`config.mk`:
```
export PLATFORM = ihp-sg13g2
export DESIGN_NAME = instr_loader
export DESIGN_NICKNAME = d
export VERILOG_FILES = /design/src/rtl/instr_loader.sv
export SDC_FILE = /design/constraint.sdc
export NUM_CORES = 1
export LEC_CHECK = 0
export CORE_MARGIN = 22
export CORE_UTILIZATION = 28
export CTS_CLUSTER_DIAMETER = 100
export CTS_CLUSTER_SIZE = 8
export DETAILED_ROUTE_END_ITERATION = 12
export DONT_BUFFER_PORTS = 1
export GPL_TIMING_DRIVEN = 0
export PLACE_DENSITY = 0.39
export SETUP_SLACK_MARGIN = 0.5
export SYNTH_ARGS = -nofsm -noshare
export SYNTH_HDL_FRONTEND = slang
export SYNTH_SLANG_ARGS = --single-unit
```
`constraint.sdc`:
```
create_clock -name clk -period 4.1 [get_ports clk]
set_input_delay 0.205 -clock clk [delete_from_list [all_inputs] [get_ports clk]]
set_output_delay 0.205 -clock clk [all_outputs]
set_load 0.03 [all_outputs]
```
`src/rtl/instr_loader.sv`:
```
`timescale 1ns/1ps
// ---------------------------------------------------------------------------
// instr_loader
//
// Program loader between a UART receiver and the instruction memory write
// port. A frame is a count byte N (0 means 256) followed by 4*N data bytes.
// Each group of four bytes is packed little-endian into a 32-bit word and
// written to the instruction memory at word addresses 0, 1, 2, ...
// The CPU is held in reset from power-up, while a frame is being received,
// and after any failed load; it is released only by a successful load.
//
// Optional feature (compile-time macro LOADER_CHECKSUM_EN):
//   the frame carries one trailing byte equal to the XOR of all data bytes.
//   A mismatching checksum sets err and keeps the CPU held.
//
// Parameters
//   TIMEOUT_CYCLES : idle clocks allowed between bytes inside a frame.
//
// Ports
//   clk      in   system clock, rising edge
//   rst      in   asynchronous active-high reset
//   rx_valid in   one-cycle strobe qualifying rx_data
//   rx_data  in   received byte [7:0]
//   we       out  instruction memory write enable, one pulse per word
//   addr_a   out  instruction memory word address [7:0]
//   din_a    out  instruction word [31:0]
//   cpu_hold out  high holds the CPU in reset
//   busy     out  high while a frame is in progress
//   done     out  one-cycle pulse on successful load
//   err      out  sticky abort flag, cleared by the next count byte
// ---------------------------------------------------------------------------
module instr_loader #(
    parameter int TIMEOUT_CYCLES = 1000000
) (
    input  logic        clk,
    input  logic        rst,
    input  logic        rx_valid,
    input  logic [7:0]  rx_data,
    output logic        we,
    output logic [7:0]  addr_a,
    output logic [31:0] din_a,
    output logic        cpu_hold,
    output logic        busy,
    output logic        done,
    output logic        err
);

    // The timeout counter only ever needs to reach TIMEOUT_CYCLES-1: the
    // cycle on which it would reach TIMEOUT_CYCLES is the abort cycle.
    localparam int TMO_W = (TIMEOUT_CYCLES > 1) ? $clog2(TIMEOUT_CYCLES) : 1;
    localparam logic [TMO_W-1:0] TMO_LAST = TMO_W'(TIMEOUT_CYCLES - 1);

`ifdef LOADER_CHECKSUM_EN
    typedef enum logic [1:0] {
        S_IDLE  = 2'd0,
        S_DATA  = 2'd1,
        S_CHECK = 2'd2
    } state_t;
`else
    typedef enum logic [1:0] {
        S_IDLE  = 2'd0,
        S_DATA  = 2'd1
    } state_t;
`endif

    // ------------------------------------------------------------------
    // State and datapath registers
    // ------------------------------------------------------------------
    state_t             r_state;
    logic [8:0]         r_words_left;   // words still to receive, 1..256
    logic [1:0]         r_byte_idx;     // byte lane of the next data byte
    logic [7:0]         r_word_idx;     // address of the word being built
    logic [23:0]        r_shift;        // lanes 0..2 of the word being built
    logic [TMO_W-1:0]   r_tmo;          // idle clocks since the last byte
    logic               r_we;
    logic [7:0]         r_addr;
    logic [31:0]        r_din;
    logic               r_hold;
    logic               r_busy;
    logic               r_done;
    logic               r_err;
`ifdef LOADER_CHECKSUM_EN
    logic [7:0]         r_acc;          // running XOR of data bytes
`endif

    // ------------------------------------------------------------------
    // Next-state values
    // ------------------------------------------------------------------
    state_t             w_state_nxt;
    logic [8:0]         w_words_nxt;
    logic [1:0]         w_byte_idx_nxt;
    logic [7:0]         w_word_idx_nxt;
    logic [23:0]        w_shift_nxt;
    logic [TMO_W-1:0]   w_tmo_nxt;
    logic               w_we_nxt;
    logic [7:0]         w_addr_nxt;
    logic [31:0]        w_din_nxt;
    logic               w_hold_nxt;
    logic               w_busy_nxt;
    logic               w_done_nxt;
    logic               w_err_nxt;
`ifdef LOADER_CHECKSUM_EN
    logic [7:0]         w_acc_nxt;
`endif
    logic               w_tmo_hit;

    // A byte arriving on the would-be timeout cycle wins, hence !rx_valid.
    assign w_tmo_hit = (r_state != S_IDLE) && !rx_valid && (r_tmo == TMO_LAST);

    // ------------------------------------------------------------------
    // State register
    // ------------------------------------------------------------------
    always_ff @(posedge clk or posedge rst) begin
        if (rst) begin
            r_state      <= S_IDLE;
            r_words_left <= 9'd0;
            r_byte_idx   <= 2'd0;
            r_word_idx   <= 8'd0;
            r_shift      <= 24'd0;
            r_tmo        <= '0;
            r_we         <= 1'b0;
            r_addr       <= 8'd0;
            r_din        <= 32'd0;
            r_hold       <= 1'b1;
            r_busy       <= 1'b0;
            r_done       <= 1'b0;
            r_err        <= 1'b0;
`ifdef LOADER_CHECKSUM_EN
            r_acc        <= 8'd0;
`endif
        end else begin
            r_state      <= w_state_nxt;
            r_words_left <= w_words_nxt;
            r_byte_idx   <= w_byte_idx_nxt;
            r_word_idx   <= w_word_idx_nxt;
            r_shift      <= w_shift_nxt;
            r_tmo        <= w_tmo_nxt;
            r_we         <= w_we_nxt;
            r_addr       <= w_addr_nxt;
            r_din        <= w_din_nxt;
            r_hold       <= w_hold_nxt;
            r_busy       <= w_busy_nxt;
            r_done       <= w_done_nxt;
            r_err        <= w_err_nxt;
`ifdef LOADER_CHECKSUM_EN
            r_acc        <= w_acc_nxt;
`endif
        end
    end

    // ------------------------------------------------------------------
    // Next-state and output logic
    // ------------------------------------------------------------------
    always_comb begin
        w_state_nxt    = r_state;
        w_words_nxt    = r_words_left;
        w_byte_idx_nxt = r_byte_idx;
        w_word_idx_nxt = r_word_idx;
        w_shift_nxt    = r_shift;
        w_we_nxt       = 1'b0;
        w_addr_nxt     = r_addr;
        w_din_nxt      = r_din;
        w_hold_nxt     = r_hold;
        w_busy_nxt     = r_busy;
        w_done_nxt     = 1'b0;
        w_err_nxt      = r_err;
`ifdef LOADER_CHECKSUM_EN
        w_acc_nxt      = r_acc;
`endif
        // Counter restarts on every byte and is parked at zero in IDLE.
        if ((r_state == S_IDLE) || rx_valid) begin
            w_tmo_nxt = '0;
        end else begin
            w_tmo_nxt = r_tmo + TMO_W'(1);
        end

        case (r_state)
            S_IDLE: begin
                if (rx_valid) begin
                    w_state_nxt    = S_DATA;
                    w_words_nxt    = (rx_data == 8'd0) ? 9'd256 : {1'b0, rx_data};
                    w_byte_idx_nxt = 2'd0;
                    w_word_idx_nxt = 8'd0;
                    w_err_nxt      = 1'b0;
                    w_busy_nxt     = 1'b1;
                    w_hold_nxt     = 1'b1;
`ifdef LOADER_CHECKSUM_EN
                    w_acc_nxt      = 8'd0;
`endif
                end
            end

            S_DATA: begin
                if (rx_valid) begin
`ifdef LOADER_CHECKSUM_EN
                    w_acc_nxt = r_acc ^ rx_data;
`endif
                    w_byte_idx_nxt = r_byte_idx + 2'd1;
                    case (r_byte_idx)
                        2'd0: w_shift_nxt[7:0]   = rx_data;
                        2'd1: w_shift_nxt[15:8]  = rx_data;
                        2'd2: w_shift_nxt[23:16] = rx_data;
                        default: begin
                            // Lane 3 completes the word; write it next cycle.
                            w_we_nxt       = 1'b1;
                            w_addr_nxt     = r_word_idx;
                            w_din_nxt      = {rx_data, r_shift};
                            w_word_idx_nxt = r_word_idx + 8'd1;
                            w_words_nxt    = r_words_left - 9'd1;
                            if (r_words_left == 9'd1) begin
`ifdef LOADER_CHECKSUM_EN
                                w_state_nxt = S_CHECK;
`else
                                w_state_nxt = S_IDLE;
                                w_done_nxt  = 1'b1;
                                w_hold_nxt  = 1'b0;
                                w_busy_nxt  = 1'b0;
`endif
                            end
                        end
                    endcase
                end
            end

`ifdef LOADER_CHECKSUM_EN
            S_CHECK: begin
                if (rx_valid) begin
                    w_state_nxt = S_IDLE;
                    w_busy_nxt  = 1'b0;
                    if (rx_data == r_acc) begin
                        w_done_nxt = 1'b1;
                        w_hold_nxt = 1'b0;
                    end else begin
                        w_err_nxt  = 1'b1;
                        w_hold_nxt = 1'b1;
                    end
                end
            end
`endif

            default: begin
                w_state_nxt = S_IDLE;
            end
        endcase

        // Abort: only reachable with no byte this cycle, so nothing above
        // has issued a write; a partially assembled word is discarded.
        if (w_tmo_hit) begin
            w_state_nxt = S_IDLE;
            w_err_nxt   = 1'b1;
            w_hold_nxt  = 1'b1;
            w_busy_nxt  = 1'b0;
            w_tmo_nxt   = '0;
        end
    end

    assign we       = r_we;
    assign addr_a   = r_addr;
    assign din_a    = r_din;
    assign cpu_hold = r_hold;
    assign busy     = r_busy;
    assign done     = r_done;
    assign err      = r_err;

endmodule

```
==> summary.md, run 1 <==
| Metric | Value |
|---|---|
| Reg power frac | 63.9% |
| Clock-pin slew on the worst setup and hold paths | 0.03 ns |
| Sw frac | 22.1% |
| Final RePlAce weighted congestion | 0.488 |
| Post-route insts no fill | 460 |
| NetSw | 766 uW |
| Boundary Pins | 56 |
| Final setup violation count | 0 |
| Share of layout cells above drive strength 1 | 7.61% |
| # DRC | 0 |
| Clk buf depth | 2 |
| DR WL/cell | 37.5 um |
| Die Width | 220 um |
| Setup Crit Path Kind | flip-flop to flip-flop |
| Dpl cells | 432 |
| # Taps | 0 |
| Detailed Place HPWL | 12600 um |
| Final TNS setup | 0 ns |
| Crit path max fanout | 8 |
| Tightest Hold Check Type | input pin to flip-flop |
| Pre-antenna DRT Iters | 4 |
| Worst setup EP type | flip-flop |
| Maximum vdd drop | 1.96 mV |
| CTS tree | done |
| CTS root buf | buf_8 |
| Gr ovfl total | 0 |
| Iter 0 DRT Violations | 137 |
| Diodes inserted | 0 |
| Syn nets | 413 |
| Setup repair after global routing missed its margin | no |
| Hold path depth | 1 |
| Seq/Total Area, Yosys | 61.0% |
| Max Cap Viol | 0 |
| Most frequent cells in the layout | dfrbpq_1 (108), mux2_1 (64), buf_1 (34) |
| Crit start category | flip-flop |
| Critical path's largest stage delay | 0.28 ns |
| Detail-routed via count per cell | 6.80 |
| First-pass GRT wire length | 25400 um |
| Routed WL | 17200 um |
| Largest net degree at the start of global routing | 17 |
| Clock skew | 0.0115 ns |
| Distinct cells, synth | 30 |
| Synthesis-to-layout area growth | 12.7% |
| Syn Inst Count | 402 |
| Starting density of the core | 28.4% |
| WP data arrival | 1.67 ns |
| Internal power | 2.69 mW |
| Status | complete, but fails checks |
| Max-fanout violation count | 1 |
| Slew headroom | 80.8% |
| Critical path's slowest cell | dfrbpq_1 |
| Total GRT Usage | 4.81% |
| Primary FF master, synth | dfrbpq_1 |
| Routed Antenna Nets | 0 |
| P_leak | 1360 nW |
| Period minus WS final | 1.51 ns |
| Die area | 0.0484 sq mm |
| CP dominant cell by count | buf_1 |
| CTS Buf Count | 17 |
| Yosys warns | 1 |
| Vias in the first global route | 3318 |
| Port buffer count | 0 |
| Synthesized flop and latch total | 108 |
| Commonest non-fill, non-tap cell in the layout | dfrbpq_1 |
| Failing checks | max-fanout violations |
| Final hold vios | 0 |
| Tcrit/Tclk final | 36.8% |
| Required @ worst endpoint | 4.27 ns |
| Final net count | 469 |
| Fmax | 0.664 GHz |
| Site Rows | 46 |
| PwrDens | 354 mW/mm^2 |
| Fin. max-slew vios | 0 |
| H-tree Lvls | 4 |
| Comb power frac | 10.2% |
| Clock sink count | 108 |
| Avg Cell Area, Syn | 21.6 sq um |
| Core ar. | 0.0305 sq mm |
| Clock Latency Late Sink | 0.30 ns |
| Clock power share | 25.8% |
| Via Count | 3127 |
| Cells along the critical path | buf_2 > buf_1 > buf_1 > buf_1 > buf_1 > nor2b_1 > a21oi_1 > o21ai_1 |
| Worst-case reg-to-reg path depth | 8 |
| Mapped cell area | 0.00868 sq mm |
| Die height | 220 um |
| Pin slew with the least headroom to its limit | 0.481 ns |
| Initial antenna violation count | 0 |
[Yosys cell counts, types with 6 or more instances]
cell type	number	area, sq um
dfrbpq_1	108	5290
mux2_1	64	1160
nor2_1	28	203
o21ai_1	27	245
nand2_1	22	160
a21oi_1	17	154
inv_1	15	81.6
nand3_1	12	109
nand4_1	12	131
nor3_1	10	90.7
xnor2_1	9	131
and2_1	8	72.6
buf_2	7	63.5
a22oi_1	6	65.1
[layer usage]
layer   wire length, um  vias to the layer above  share of wire (%)  global-route usage, %
Metal2             8500                     1467                 49                   11.1
Metal4              193                        0                1.1                      0
Metal5                0                        -                  0                      0
Metal3             8540                       28                 50                   8.39
Metal1                -                     1632                  -                      -
[power groups by stage]
stage | registers (mW) | logic (mW) | clock network [mW]
floorplan | 2.17 | 0.290 | 0
global placement | 2.25 | 0.336 | 0
detailed placement | 2.24 | 0.350 | 0
CTS | 2.23 | 0.351 | 0.919
global route | 2.25 | 0.393 | 0.953
finish | 2.21 | 0.353 | 0.894
[sequential cells by signal, indices dropped and copies added (netlist names)]
| register | cells |
|---|---|
| r_state | 1 |
| cpu_hold | 1 |
| addr_a | 8 |
| r_shift | 24 |
| we | 1 |
| done | 1 |
| r_words_left | 9 |
| r_byte_idx | 2 |
| err | 1 |
| r_word_idx | 8 |
| din_a | 32 |
| r_tmo | 20 |
[metrics by stage]
| stage | hold WS [ns] | power, mW | setup WS (ns) | util, % | cell area [sq um] |
|---|---|---|---|---|---|
| after floorplan | 0.264 | 2.46 | 1.83 | - | 8680 |
| after global placement | 0.293 | 2.58 | 0.954 | 28.4 | 8680 |
| after detailed placement | 0.288 | 2.59 | 2.58 | 29.1 | 8900 |
| after CTS | 0.00763 | 3.50 | 2.57 | 31.6 | 9670 |
| after global routing | 0.000159 | 3.60 | 2.45 | 32.0 | 9780 |
| final | 0.0331 | 3.46 | 2.59 | 32.0 | 9780 |
[final timing paths]
kind	start	endpoint	slack, ns
min in group asynchronous	rst	r_shift[9]$_DFFE_PP0P_	0.36
min reg2reg	r_words_left[7]$_DFFE_PP0P_	r_words_left[7]$_DFFE_PP0P_	0.30
max reg2reg	r_state[0]$_DFFE_PP0P_	r_words_left[1]$_DFFE_PP0P_	2.59
max in group asynchronous	rst	din_a[15]$_DFFE_PP0P_	3.09
max	r_state[0]$_DFFE_PP0P_	r_words_left[1]$_DFFE_PP0P_	2.59
min	rx_data[4]	r_shift[12]$_DFFE_PP0P_	0.03
[kinds of logic after synthesis]
| group | count (synthesis) | share of synthesized area [%] |
|---|---|---|
| AOI/OAI and AO/OA | 54 | 5.94 |
| xor gates and xnor gates | 14 | 2.34 |
| buffers and inverters | 32 | 3.12 |
| DFF | 108 | 61.0 |
| muxes | 64 | 13.4 |
| and+or+nand+nor | 130 | 14.3 |
[critical path: cells and delay by family, from the launching register on]
family          cells  cell delay, ns
simple gates        1            0.07
compound gates      2            0.16
buf+inv             5            0.88
flops               1            0.28
[layout make-up]
cell class                      count  area, sq um
Buffer                             17          189
Clock buffer                       17          749
Clock inverter                      4         21.8
Fill cell                        1931        20800
Inverter                           15         81.6
Multi-Input combinational cell    262         3120
Sequential cell                   108         5290
Timing Repair Buffer               37          332
[what timing repair did]
action / in CTS / in global routing
hold endpoints to repair: 0 / 16
setup buffers: 0 / 0
hold buffers: 0 / 7
gates resized for setup: 0 / 0
(Power assumes the default switching activity.)
==> run 2: changes to the inputs <==
--- a/config.mk
+++ b/config.mk
@@ -5,6 +5,7 @@
 export SDC_FILE = /design/constraint.sdc
 export NUM_CORES = 1
 export LEC_CHECK = 0
+export ABC_AREA = 1
 export CORE_MARGIN = 22
 export CORE_UTILIZATION = 28
 export CTS_CLUSTER_DIAMETER = 100
@@ -12,7 +13,7 @@
 export DETAILED_ROUTE_END_ITERATION = 12
 export DONT_BUFFER_PORTS = 1
 export GPL_TIMING_DRIVEN = 0
-export PLACE_DENSITY = 0.39
+export PLACE_DENSITY = 0.4
 export SETUP_SLACK_MARGIN = 0.5
 export SYNTH_ARGS = -nofsm -noshare
 export SYNTH_HDL_FRONTEND = slang
==> constraint.sdc (replaced) <==
create_clock -name clk -period 1.24 [get_ports clk]
set_input_delay 0.062 -clock clk [delete_from_list [all_inputs] [get_ports clk]]
set_output_delay 0.062 -clock clk [all_outputs]
set_load 0.03 [all_outputs]
==> run 2 against run 1 <==
The run ends with max-fanout violations, negative setup slack unresolved; critical path depth up 14; area after synthesis shrank 4.6%; flip-flop and latch count stayed put; clock skew is 0.0061 ns lower; first-iteration DRC count increased by 20%; critical path type unchanged.
==> summary.md, run 2 <==
| Metric | Value |
|---|---|
| Fin. max-slew vios | 0 (unchanged) |
| Status | complete, but fails checks |
| Final net count | 651 (+39%) |
| Detailed Place HPWL | 13100 um (+4.2%) |
| Gr ovfl total | 0 (unchanged) |
| Via Count | 3714 (+19%) |
| Sw frac | 25.5% (+3.4 points) |
| Pin slew with the least headroom to its limit | 0.246 ns (-0.235 ns) |
| Site Rows | 45 (-2.2%) |
| Diodes inserted | 0 (unchanged) |
| Distinct cells, synth | 22 (-27%) |
| Final WS setup | -0.528 ns (-3.12 ns) |
| Clock sink count | 108 (unchanged) |
| Failing checks | max-fanout violations, negative setup slack |
| Reg power frac | 54.3% (-9.6 points) |
| Yosys warns | 1 (unchanged) |
| Synth top area share | 63.9% (+2.9 points) |
| Clock Latency Late Sink | 0.30 ns (about the same) |
| Tightest Hold Check Type | input pin to flip-flop |
| Pre-antenna DRT Iters | 4 (unchanged) |
| Boundary Pins | 56 (unchanged) |
| Max Cap Viol | 0 (unchanged) |
| Clock skew | 0.00539 ns (-0.00611 ns) |
| Synthesis-to-layout area growth | 47.0% |
| Metal3 wire len | 8210 um (-3.9%) |
| Syn Inst Count | 474 (+18%) |
| Die Width | 216 um (-1.9%) |
| Post-route cell area | 0.0122 sq mm (+24%) |
| NetSw | 3.50 mW (+360%) |
| Slew headroom | 90.2% (+9.4 points) |
| Largest net degree at the start of global routing | 17 (unchanged) |
| CTS root buf | buf_8 |
| DR WL/cell | 29.9 um (-20%) |
| Seq/Total Area, Yosys | 63.9% (+2.9 points) |
| Tcrit/Tclk final | 143% (+110 points) |
| Final setup violation count | 26 (+26) |
| Wire length on Metal4 | 397 um (+110%) |
| Clk buf depth | 2 (unchanged) |
| Routed Antenna Nets | 0 (unchanged) |
| Final RePlAce weighted congestion | 0.465 (-4.6%) |
| Commonest non-fill, non-tap cell in the layout | dfrbpq_1 |
| WP data arrival | 1.94 ns (+0.27 ns) |
| Maximum vdd drop | 11.4 mV (+480%) |
| Die area | 0.0466 sq mm (-3.7%) |
| Clock power share | 22.4% (-3.4 points) |
| Fmax | 0.566 GHz (-15%) |
| Max-fanout violation count | 1 (unchanged) |
| Final core occ | 41.6% (+9.6 points) |
| Die height | 216 um (-1.9%) |
| Avg Cell Area, Syn | 17.5 sq um (-19%) |
| Internal power | 10.2 mW (+280%) |
| H-tree Lvls | 4 (unchanged) |
| Initial antenna violation count | 0 (unchanged) |
| First-pass GRT wire length | 28600 um (+13%) |
| Iter 0 DRT Violations | 164 (+20%) |
| Starting density of the core | 28.3% (-0.085 points) |
| Wire length on Metal2 | 10800 um (+28%) |
| CTS Buf Count | 17 (unchanged) |
| Dpl cell area | 0.00901 sq mm (+1.3%) |
| CP dominant cell by count | buf_1 |
| Detail-routed via count per cell | 5.71 (-16%) |
| P_leak | 1160 nW (-14%) |
| DP Worst Slack | -0.615 ns (-3.19 ns) |
| Most frequent cells in the layout | dfrbpq_1 (98), buf_1 (95), o21ai_1 (71) |
| Vias in the first global route | 3925 (+18%) |
| Core ar. | 0.0292 sq mm (-4.3%) |
| Mapped cell area | 0.00828 sq mm (-4.6%) |
| Clock-pin slew on the worst setup and hold paths | 0.03 ns (about the same) |
| Port buffer count | 0 (unchanged) |
| PwrDens | 1120 mW/mm^2 (+220%) |
| Final hold vios | 0 (unchanged) |
| Required @ worst endpoint | 1.42 ns (-2.85 ns) |
| Share of layout cells above drive strength 1 | 36.1% (+28 points) |
| Cells along the critical path | nand2_2 > buf_1 > buf_1 > buf_2 > buf_2 > buf_1 > buf_1 > buf_1 > buf_1 > buf_1 > buf_1 > buf_1 > buf_1 > buf_1 > buf_1 > buf_1 > buf_1 > buf_1 > buf_1 > buf_2 > inv_2 > a21oi_2 |
| Count leader, synth | dfrbpq_1 |
| Critical path's largest stage delay | 0.20 ns (-0.08 ns) |
| Synthesized flop and latch total | 108 (unchanged) |
| Setup Crit Path Kind | flip-flop to flip-flop |
| Crit start category | flip-flop |
| Setup repair after global routing missed its margin | yes |
| Primary FF master, synth | dfrbpq_1 |
| Comb power frac | 23.3% (+13 points) |
| CTS tree | done |
| Top cells by instance count after synthesis | dfrbpq_1 (108), nand2_1 (83), inv_1 (73), o21ai_1 (71), nor2_1 (37) |
| Largest area contributor in the netlist | dfrbpq_1 |
| Crit path max fanout | 3 (-5) |
| Routed WL | 19500 um (+13%) |
| Worst setup EP type | flip-flop |
| Top cells by area, synth | dfrbpq_1 (64%), o21ai_1 (7.8%), nand2_1 (7.3%) |
| Max reg flops | 32 (unchanged) |
| Critical path's slowest cell | dfrbpq_2 |
| # DRC | 0 (unchanged) |
| Tot Pwr | 13.7 mW (+300%) |
| # Taps | 0 (unchanged) |
| Total GRT Usage | 5.60% (+0.79 points) |
| Period minus WS final | 1.77 ns (+0.260 ns) |
| Syn nets | 485 (+17%) |
==> run 2: area by class of cell <==
type	count	area, sq um
plain buffers	16	512
clock buffers	26	815
inverters	73	483
repair buffers	147	2080
fillers	1779	17100
clock inverters	4	21.8
multi-input cells	277	2950
flip-flops and latches	108	5310
==> run 2: worst paths after layout <==
check | startpoint | endpoint | slack, ns | cells past startpoint
hold reg to reg | r_shift[1]$_DFFE_PP0P_ | r_shift[1]$_DFFE_PP0P_ | 0.29 | 2
min in group asynchronous | rst | r_tmo[7]$_DFF_PP0_ | 0.03 | 2
setup reg to reg | r_byte_idx[0]$_DFFE_PP0P_ | r_byte_idx[0]$_DFFE_PP0P_ | -0.53 | 22
hold / removal | rx_valid | r_tmo[4]$_DFF_PP0_ | 0.02 | 5
max in group asynchronous | rst | din_a[2]$_DFFE_PP0P_ | 0.67 | 4
setup / recovery | r_byte_idx[0]$_DFFE_PP0P_ | r_byte_idx[0]$_DFFE_PP0P_ | -0.53 | 22
==> run 2: kinds of logic after synthesis <==
group                  count (synthesis)  share of synthesized area (%)
muxes                                 10                           2.19
and+or+nand+nor                      172                           17.0
DFF                                  108                           63.9
buffers and inverters                 89                           6.20
AOI/OAI and AO/OA                     95                           10.7
==> run 2: metal layers <==
metal   share of wire (%)  track usage [%]  vias to the layer above
Metal5                  0                0                        -
Metal4                2.0           0.0871                        0
Metal3                 42             8.81                       37
Metal2                 56             14.1                     1693
Metal1                  -                -                     1984
==> run 2: power by group through the flow <==
stage	sequential, mW	combinational, mW	clock (mW)
2_1_floorplan	7.26	1.40	0
3_3_place_gp	7.48	1.72	0
3_5_place_dp	7.48	1.85	0
4_1_cts	7.47	2.87	3.14
5_1_grt	7.56	3.47	3.26
6_report	7.44	3.19	3.06
==> run 2: worst max-delay path: cells and delay by family (launching register included) <==
| kind | cells | cell delay [ns] |
|---|---|---|
| AO/OA/AOI/OAI | 1 | 0.05 |
| buffers and inverters | 20 | 1.34 |
| flip-flops | 1 | 0.20 |
| AND/OR/NAND/NOR | 1 | 0.04 |
==> run 2: per-stage QoR <==
step                setup TNS (ns)  cells  hold slack (ns)
finish                       -4.69    651           0.0248
global route                 -8.98    651           0.0161
CTS                          -3.64    624          -0.0594
detailed placement          -12.04    510            0.165
global placement             -2.86    474            0.161
floorplan                    -1.07    474            0.155
==> run 2: timing repair <==
| item | CTS | global route |
|---|---|---|
| endpoints found under the hold margin | 39 | 0 |
| cloned | 0 | 0 |
| hold buffers | 8 | 0 |
| pin swaps | 32 | 35 |
| setup endpoints to repair | 107 | 108 |
| resized for setup | 150 | 70 |
| setup buffers | 76 | 27 |
